**config.mk**
```make
export PLATFORM = ihp-sg13g2
export DESIGN_NAME = axi4_lite_reg_slave
export DESIGN_NICKNAME = d
export VERILOG_FILES = /design/src/rtl/axi4_lite_reg_slave.sv
export SDC_FILE = /design/constraint.sdc
export NUM_CORES = 1
export LEC_CHECK = 0
export ABC_AREA = 1
export ABC_CLOCK_PERIOD_IN_PS = 2300
export BUFFER_PORTS_ARGS = -buffer_cell sg13g2_buf_2
export CAP_MARGIN = 0
export CORE_AREA = 18 18 261 264
export CTS_BUF_LIST = sg13g2_buf_16
export DETAILED_ROUTE_END_ITERATION = 7
export DIE_AREA = 0 0 279 282
export PLACE_DENSITY = 0.58
export SLEW_MARGIN = 5
export SYNTH_ARGS = -nofsm -noshare
export SYNTH_HDL_FRONTEND = slang
export SYNTH_SLANG_ARGS = --single-unit
```
**constraint.sdc**
```tcl
create_clock -name ACLK -period 2.3 [get_ports ACLK]
set_input_delay 0.115 -clock ACLK [delete_from_list [all_inputs] [get_ports ACLK]]
set_output_delay 0.115 -clock ACLK [all_outputs]
set_load 0.005 [all_outputs]
```
**src/rtl/axi4_lite_reg_slave.sv**
```systemverilog
// AXI4-Lite register bank responder: NUM_REGS x 32-bit registers with AW/W accepted in either order.
// Optional build macro AXIL_SLV_ALIGN_CHK_EN rejects accesses whose addr[1:0] is non-zero with SLVERR.
module axi4_lite_reg_slave #(
    parameter int                ADDR_W    = 4,
    parameter int                DATA_W    = 32,
    parameter int                NUM_REGS  = 4,
    parameter logic [DATA_W-1:0] RESET_VAL = 32'h0000_0000
) (
    input  logic                       ACLK,
    input  logic                       ARESETn,
    input  logic [ADDR_W-1:0]          AWADDR,
    input  logic                       AWVALID,
    output logic                       AWREADY,
    input  logic [DATA_W-1:0]          WDATA,
    input  logic                       WVALID,
    output logic                       WREADY,
    output logic [1:0]                 BRESP,
    output logic                       BVALID,
    input  logic                       BREADY,
    input  logic [ADDR_W-1:0]          ARADDR,
    input  logic                       ARVALID,
    output logic                       ARREADY,
    output logic [DATA_W-1:0]          RDATA,
    output logic [1:0]                 RRESP,
    output logic                       RVALID,
    input  logic                       RREADY,
    output logic [NUM_REGS*DATA_W-1:0] regs_o,
    output logic [NUM_REGS-1:0]        wr_pulse
);

    localparam int         IDX_W       = ADDR_W - 2;
    localparam logic [1:0] RESP_OKAY   = 2'b00;
    localparam logic [1:0] RESP_SLVERR = 2'b10;

    typedef enum logic [1:0] {W_IDLE, W_HAVE_A, W_HAVE_D, W_RESP} w_state_t;
    typedef enum logic {R_IDLE, R_DATA} r_state_t;

    w_state_t w_state, w_next;
    r_state_t r_state, r_next;

    logic [DATA_W-1:0] regs [NUM_REGS];
    logic [ADDR_W-1:0] aw_addr_q;
    logic [DATA_W-1:0] w_data_q;
    logic [ADDR_W-1:0] c_addr;
    logic [DATA_W-1:0] c_data;
    logic              commit;
    logic              c_err;
    logic              rd_err;
    logic [DATA_W-1:0] rd_val;

    function automatic logic addr_err(input logic [ADDR_W-1:0] a);
        logic [1:0] unused_lsb;
        logic       idx_bad;
        unused_lsb = a[1:0];
        idx_bad    = (32'(a[ADDR_W-1:2]) >= 32'(NUM_REGS));
`ifdef AXIL_SLV_ALIGN_CHK_EN
        return idx_bad || (a[1:0] != 2'b00);
`else
        return idx_bad;
`endif
    endfunction

    always_ff @(posedge ACLK or negedge ARESETn) begin
        if (!ARESETn) begin
            w_state <= W_IDLE;
            r_state <= R_IDLE;
        end else begin
            w_state <= w_next;
            r_state <= r_next;
        end
    end

    // The commit source mux picks whichever half of the write was parked earlier.
    always_comb begin
        w_next  = w_state;
        AWREADY = 1'b0;
        WREADY  = 1'b0;
        BVALID  = 1'b0;
        commit  = 1'b0;
        c_addr  = AWADDR;
        c_data  = WDATA;
        case (w_state)
            W_IDLE: begin
                AWREADY = 1'b1;
                WREADY  = 1'b1;
                if (AWVALID && WVALID) begin
                    commit = 1'b1;
                    w_next = W_RESP;
                end else if (AWVALID) begin
                    w_next = W_HAVE_A;
                end else if (WVALID) begin
                    w_next = W_HAVE_D;
                end
            end
            W_HAVE_A: begin
                WREADY = 1'b1;
                c_addr = aw_addr_q;
                if (WVALID) begin
                    commit = 1'b1;
                    w_next = W_RESP;
                end
            end
            W_HAVE_D: begin
                AWREADY = 1'b1;
                c_data  = w_data_q;
                if (AWVALID) begin
                    commit = 1'b1;
                    w_next = W_RESP;
                end
            end
            W_RESP: begin
                BVALID = 1'b1;
                if (BREADY) w_next = W_IDLE;
            end
            default: w_next = W_IDLE;
        endcase
    end

    assign c_err = addr_err(c_addr);

    always_ff @(posedge ACLK) begin
        if (AWVALID && AWREADY) aw_addr_q <= AWADDR;
        if (WVALID && WREADY)   w_data_q  <= WDATA;
    end

    always_ff @(posedge ACLK or negedge ARESETn) begin
        if (!ARESETn) begin
            for (int i = 0; i < NUM_REGS; i++) regs[i] <= RESET_VAL;
            wr_pulse <= '0;
            BRESP    <= RESP_OKAY;
        end else begin
            wr_pulse <= '0;
            if (commit) begin
                BRESP <= c_err ? RESP_SLVERR : RESP_OKAY;
                for (int i = 0; i < NUM_REGS; i++) begin
                    if (!c_err && (c_addr[ADDR_W-1:2] == IDX_W'(i))) begin
                        regs[i]     <= c_data;
                        wr_pulse[i] <= 1'b1;
                    end
                end
            end
        end
    end

    always_comb begin
        regs_o = '0;
        for (int i = 0; i < NUM_REGS; i++) regs_o[i*DATA_W +: DATA_W] = regs[i];
    end

    // Read path samples the bank before any same-edge write lands.
    always_comb begin
        rd_val = '0;
        for (int i = 0; i < NUM_REGS; i++) begin
            if (ARADDR[ADDR_W-1:2] == IDX_W'(i)) rd_val = regs[i];
        end
    end

    assign rd_err = addr_err(ARADDR);

    always_comb begin
        r_next  = r_state;
        ARREADY = 1'b0;
        RVALID  = 1'b0;
        case (r_state)
            R_IDLE: begin
                ARREADY = 1'b1;
                if (ARVALID) r_next = R_DATA;
            end
            R_DATA: begin
                RVALID = 1'b1;
                if (RREADY) r_next = R_IDLE;
            end
            default: r_next = R_IDLE;
        endcase
    end

    always_ff @(posedge ACLK or negedge ARESETn) begin
        if (!ARESETn) begin
            RDATA <= '0;
            RRESP <= RESP_OKAY;
        end else if ((r_state == R_IDLE) && ARVALID) begin
            RDATA <= rd_err ? '0 : rd_val;
            RRESP <= rd_err ? RESP_SLVERR : RESP_OKAY;
        end
    end

endmodule
```
* Word level (Yosys, flattened, before mapping)
Index checks and enable logic that the tools add are counted.
** Word-level totals
- Bits in registers :: 203
- Input port bits :: 47
- Output and inout bits :: 173
- Logic and storage cells :: 68
** Operators by class
- Eq/ne operators :: 13
- Mux-type cells :: 30
- Bitwise logic cells :: 1
- Reduce and logical (&&, ||, !) cells :: 14
** Operators by type and width (number)
- $mux 32 :: 5
- $mux 1 :: 14
- $eq 2x2->1 const B :: 6
- $mux 2 :: 6
- $mux 4 :: 2
- $pmux 2 s4 :: 1
- $reduce_and 2->1 :: 4
- $eq 2x1->1 const B :: 3
- $logic_not 2->1 :: 3
- $ne 2x2->1 const B :: 3
- $logic_and 1x1->1 :: 4
- $ne 4x4->1 const B :: 1
- $reduce_and 4->1 :: 1
- $reduce_or 2->1 :: 2
- $pmux 1 s3 :: 1
- $pmux 1 s2 :: 1
- $not 1->1 :: 1

* Longest topological paths before layout
Gate-level depths: netlist (run 1).
- Depth after elaboration :: 5
- Depth in mapped cells :: 10
- Depth with buffers taken out :: 8

* Least setup slack after synthesis (run 1)
Ideal clock, no wire load.
- Path type :: flip-flop to flip-flop
- Start point :: register w_state[1]
- End point :: register regs, in the netlist regs_o[28]
- Arrival time :: 0.895 ns
- Data required time :: 2.181 ns
- Path slack :: 1.285 ns
- Cell stages (with the launch flop) :: 11
- Buffers on the path :: 2
- Clock period less this slack :: 1.015 ns
- Cell sequence :: dfrbpq_1 > buf_8 > inv_8 > nand2_2 > nand2_1 > nand2_2 > nor2_2 > nand2_2 > buf_8 > nand2_1 > nand2_1
** Between the ends
- Longest elaborated chain between the ends :: 4
** RTL lines
- from (decl) :: line 38 : w_state_t w_state, w_next;
- from (signal assigned) :: line 68 : w_state <= w_next;
- $eq 2x1->1 :: line 82 : case (w_state)
- $mux 4 :: line 82
- $logic_not 2->1 :: line 136 : if (!c_err && (c_addr[ADDR_W-1:2] == IDX_W'(i))) begin
- $reduce_and 2->1 (no line)
- to (signal, indexed assignment) :: line 137 : regs[i] <= c_data;
- to (decl) :: line 41 : logic [DATA_W-1:0] regs [NUM_REGS];
Parallel ways exist; a longest one is shown, timed or not.
A chain may end at the register's enable or synchronous reset.

* Worst setup path in the final report (run 1)
- Start point :: register w_state[0]
- End point :: register regs, in the netlist regs_o[55]
** Between the ends
- Longest elaborated chain between the ends :: 4
** RTL lines (line)
- $eq 2x1->1 :: 82
- $mux 4 :: 82
- $eq 2x1->1 :: 136
- $reduce_and 2->1 (no line)
Parallel ways exist; a longest one is shown, timed or not.

==> impl_metrics.tcl, run 1 <==
set metrics [dict create \
    rsz0062_at_grt "false" \
    wl_microns 48800 \
    core_sq_um 58600 \
    power_density_nw_per_um2 683 \
    yosys_register_bits 201 \
    drive_above_1_share 0.221 \
    place_ws_ps 487 \
    synth_area_leaders "dfrbpq_1 (56%), nand2_1 (14%), nand3_1 (6.9%)" \
    synth-simple-area-share 0.283 \
    intPower_uw 10600 \
    io_buffer_count 211 \
    clkPwrFrac 0.220 \
    grt_pass1_wl_microns 70500 \
    dr_wl_metal3_microns 23700 \
    grt_max_degree 9 \
    power_frac_seq 0.521 \
    cp-start-kind "flop" \
    path_clk_slew_ps 30 \
    status "finished clean" \
    wl_metal2_microns 24100 \
    yosys_most_used_dff "dfrbpq_1" \
    crit_type "reg -> reg" \
    synthMuxAreaShare 0 \
    drc 0 \
    synth_area_sq_um 17600 \
    min_period_ps 1790 \
    rows 64 \
    slew_headroom 0.727 \
    reg2reg_depth 8 \
    whs_path_depth 3 \
    area_growth_syn_to_layout_pct 22.3 \
    yosysSeqAreaShare 0.561 \
    num_io_pins 220 \
    fin_nets 1509 \
    metal2_usage 0.182 \
    diodes 0 \
    hold_violations 0 \
    die_w_microns 279 \
    metal4_length_microns 944 \
    synth-warning-count 1 \
    worst_slack_ps 511 \
    power_uw 14700 \
    grt_pass1_vias 8925 \
    synth_xor_area_frac 0 \
    metal4_usage 0 \
    cts_resized 0 \
    antenna_found_initial 0 \
    yosysTopAreaCell "dfrbpq_1" \
    syn_inst 1117 \
    antenna_left 0 \
    yosysMostFrequentCell "nand2_1" \
    overflow 0 \
    p_comb_frac 0.259 \
    maxSlewViolCount 0 \
    cts_max_path_buffers 3 \
    start_util 0.300 \
    insertion_delay_ps 250 \
    worstSetupEndpointType "flop" \
    setup_viol 0 \
    synthTopCellsByCount "nand2_1 (330), dfrbpq_1 (201), nand3_1 (134)" \
    via_count 8613 \
    max_freq_ghz 0.559 \
    tap_cells 0 \
    synth_comb_area_leader "simple AND/OR/NAND/NOR gates" \
    gr-usage-all-layers 0.0798 \
    clock_sinks 201 \
    drv_fanout 0 \
    avgSynthCellArea_sq_um 15.7 \
    synth_compound_area_frac 0.0841 \
    hpwl_microns 39100 \
    ir_drop_mv 19.4 \
    viasPerCell 5.88 \
    numCtsBuffers 31 \
    dieArea_sq_um 78700 \
    firstDrtPassIters 5 \
    period_share 0.778 \
    gp_congestion 0.511 \
    timing.setup.tns_ps 0 \
    leakagePower_uw 2.43 \
    p_switching_uw 4130 \
    grt_most_used_layer "Metal2" \
    holdCritPathClass "in -> reg" \
    required_ps 2430 \
    cp.arrival_ps 1920 \
    drt_iter0_drc 399 \
    cts_max_level 2 \
    cts-root-buf "buf_16" \
    dieHeight_microns 282 \
    gr-usage-metal3 0.140 \
    yosysTopAreaCellShare 0.561 \
    netSwitchingFraction 0.281 \
    drv_cap 0 \
    worst_pin_slew_ps 684 \
    synth.distinct_cells 21 \
    cts_tree "done" \
    clock_skew_ps 5.33 \
    wl_per_cell_microns 33.3 \
    path_max_fanout 8 \
]
worst max-delay path, stage by stage, from the launching register on:
cell      delay (ps)
dfrbpq_1         280
inv_8             50
nor2_1            90
nand2_1           70
nand2_1          150
nand3_1          610
buf_1            290
nand2_1           70
nand2_1           50
final timing paths:
check	slack [ps]	from	end
max	510	w_state[0]$_DFFE_PN0P_	regs_o[55]$_DFFE_PN0P_
max reg2reg	510	w_state[0]$_DFFE_PN0P_	regs_o[55]$_DFFE_PN0P_
max in group asynchronous	1350	ARESETn	RDATA[9]$_DFFE_PN0P_
min reg2reg	290	w_data_q[26]$_DFFE_PP_	w_data_q[26]$_DFFE_PP_
min	60	WDATA[23]	w_data_q[23]$_DFFE_PP_
min in group asynchronous	170	ARESETn	w_state[1]$_DFFE_PN0P_
routing by layer:
layer | up-vias | part of all wire
Metal5 | - | 0.00049
Metal1 | 4419 | -
Metal4 | 6 | 0.019
Metal3 | 147 | 0.49
Metal2 | 4041 | 0.49
cell type report:
class / count / area [sq um]
Clock inverter: 1 / 5.44
Inverter: 60 / 352
Timing Repair Buffer: 356 / 3010
Clock buffer: 34 / 1540
Fill cell: 3806 / 37200
Multi-Input combinational cell: 774 / 6450
Sequential cell: 201 / 9850
Tie cell: 38 / 276
placed cells by master, fill, tap and decap left out:
cell type,n
a21oi_1,112
a22oi_1,9
buf_1,131
buf_16,34
buf_2,222
buf_4,1
dfrbpq_1,201
dlygate4sd3_1,2
inv_1,59
inv_8,2
nand2_1,330
nand2_2,62
nand2b_1,1
nand2b_2,1
nand3_1,134
nor2_1,62
nor2_2,2
nor2b_1,17
nor3_1,4
o21ai_1,40
tiehi,34
tielo,4
through the flow:
step	utilization	instances	hold slack [ps]	cell area, sq um
after floorplan	-	1153	189	17800
after global placement	0.339	1427	248	19900
final	0.366	1464	62.3	21500
after global routing	0.366	1464	38.9	21500
after detailed placement	0.339	1427	253	19900
after CTS	0.366	1464	34.9	21500
registers in the layout, summed over array words and instances, names as in the netlist:
name / cells
aw_addr_q: 2
r_state: 1
RDATA: 32
wr_pulse: 4
regs_o: 128
w_state: 2
w_data_q: 32
cell families (layout without fill, tap and decap cells):
logic type | Yosys count | in the layout
flops | 201 | 201
buf+inv | 140 | 451
simple gates | 613 | 613
other cells | 2 | 38
compound gates | 161 | 161
power by group through the flow:
| stage | registers (uW) | clock network, uW | logic [uW] |
|---|---|---|---|
| 2_1_floorplan | 7430 | 0 | 2140 |
| 3_3_place_gp | 7650 | 0 | 3830 |
| 3_5_place_dp | 7680 | 0 | 3880 |
| 4_1_cts | 7650 | 3260 | 3900 |
| 5_1_grt | 7780 | 3390 | 4340 |
| 6_report | 7650 | 3240 | 3800 |
timing repair:
action / CTS / global route
hold buffers: 2 / 0
setup buffers: 0 / 0
hold endpoints to repair: 2 / 0
No activity file was read; power rests on OpenSTA's default activity.
==> run 2, diff against run 1 <==
Settings changed: ABC_CLOCK_PERIOD_IN_PS 2300 to 1450, PLACE_DENSITY 0.58 to 0.6.
Clock period 2.3 ns to 1.45 ns, I/O delays scaled along.
==> impl_metrics.tcl, run 2 (synthesis gave the netlist of run 1 again) <==
set metrics [dict create \
    status "finished clean" \
    die_w_microns 279 \
    drt_iter0_drc 394 \
    dieArea_sq_um 78700 \
    core_sq_um 58600 \
    cp-start-kind "flop" \
    clock_skew_ps 4.80 \
    gp_congestion 0.511 \
    path_common_cell "buf_1" \
    io_buffer_count 211 \
    rows 64 \
    drv_cap 0 \
    antenna_left 0 \
    hold_violations 0 \
    viasPerCell 5.73 \
    cts_max_path_buffers 3 \
    fin_cells 1505 \
    area_growth_syn_to_layout_pct 26.3 \
    grt_pass1_wl_microns 69900 \
    final_cell_mix "nand2_1 (329), buf_2 (252), dfrbpq_1 (200)" \
    worst_pin_slew_ps 424 \
    path_cells "inv_8, nand2_2, buf_1, a21oi_1, nand3_1, buf_1, buf_1, buf_2, nand2_1, nand2_1" \
    firstDrtPassIters 4 \
    slew_headroom 0.831 \
    dp.cells 1462 \
    grt_max_degree 9 \
    min_period_ps 1330 \
    reg2reg_depth 10 \
    dieHeight_microns 282 \
    cp.arrival_ps 1460 \
    via_count 8620 \
    wl_microns 48800 \
    seq_area_sq_um 9850 \
    cts_tree "done" \
    holdCritPathClass "in -> reg" \
    drc 0 \
    crit_type "reg -> reg" \
    drive_above_1_share 0.252 \
    fillerInstances 3781 \
    power_uw 23800 \
    worstSetupEndpointType "flop" \
    tap_cells 0 \
    maxSlewViolCount 0 \
    max_freq_ghz 0.750 \
    power_density_nw_per_um2 1070 \
    period_share 0.919 \
    overflow 0 \
    rsz0062_at_grt "false" \
    hpwl_microns 39500 \
    cts-root-buf "buf_16" \
    cts_max_level 2 \
    grt_pass1_vias 8961 \
    whs_path_depth 3 \
    ir_drop_mv 18.5 \
    start_util 0.300 \
    final_common_cell "nand2_1" \
    diodes 0 \
    insertion_delay_ps 250 \
    critPathMaxStageDelay_ps 230 \
    required_ps 1580 \
    largest_reg_flops 128 \
    fin_nets 1550 \
    setup_viol 0 \
    numCtsBuffers 31 \
    path_clk_slew_ps 30 \
    num_io_pins 220 \
    leakagePower_uw 2.40 \
    clock_sinks 201 \
    antenna_found_initial 0 \
    wl_per_cell_microns 32.4 \
    slowest_stage "dfrbpq_2" \
    multi_input_area_sq_um 6450 \
    gr-usage-all-layers 0.0789 \
    drv_fanout 0 \
    path_max_fanout 8 \
]
run 2: changes by cell type in the layout (fill, tap and decap cells not counted), sizes merged:
cell         previous run  this run
buf                   388       426
dlygate4sd3             2         5
run 2: worst max-delay path: cells and delay by family (launching register included):
kind | cells | cell delay (ps)
buffers and inverters | 5 | 510
AND/OR/NAND/NOR | 4 | 350
flip-flops | 1 | 230
AO/OA/AOI/OAI | 1 | 120
run 2: what timing repair did:
action,CTS,global route
hold buffers,5,0
setup buffers,2,1
hold endpoints to repair,5,0
gates resized for setup,2,2
setup endpoints to repair,14,32
pin swaps,1,1
run 2: per-stage QoR:
step	hold slack [ps]	setup TNS [ps]	util	setup slack (ps)	instance area, sq um
after floorplan	146	0	-	435	17800
after global placement	206	0	0.350	36.9	20500
after detailed placement	214	-264	0.350	-75.0	20500
after CTS	0.288	0	0.378	51.0	22200
after global routing	10.4	0	0.378	12.6	22200
final	19.1	0	0.378	118	22200
run 2: area by class of cell:
cell class / count / area share
Clock inverter: 1 / 0.000245
Multi-Input combinational cell: 774 / 0.291
Clock buffer: 34 / 0.0695
Inverter: 60 / 0.0159
Timing Repair Buffer: 397 / 0.168
Sequential cell: 201 / 0.444
Tie cell: 38 / 0.0124
run 2: where the power goes:
group          internal (uW)  total (uW)  switching [uW]
combinational           2880        6570            3690
sequential             10800       12100            1280
clock                   3410        5130            1720
run 2: final timing paths:
path                                             start                     end  slack (ps)
max in group asynchronous                      ARESETn   RDATA[26]$_DFFE_PN0P_         810
min in group asynchronous                      ARESETn  regs_o[19]$_DFFE_PN0P_         210
worst max-delay path            w_state[0]$_DFFE_PN0P_  regs_o[43]$_DFFE_PN0P_         120
worst min-delay path                         WDATA[18]  w_data_q[18]$_DFFE_PP_          20
worst max register to register  w_state[0]$_DFFE_PN0P_  regs_o[43]$_DFFE_PN0P_         120
worst min register to register   w_data_q[8]$_DFFE_PP_   w_data_q[8]$_DFFE_PP_         290
run 2: routing by layer:
metal,wire length [microns],track usage
Metal2,24300,0.178
Metal3,23700,0.140
Metal4,818,0.00102
Metal5,0,0
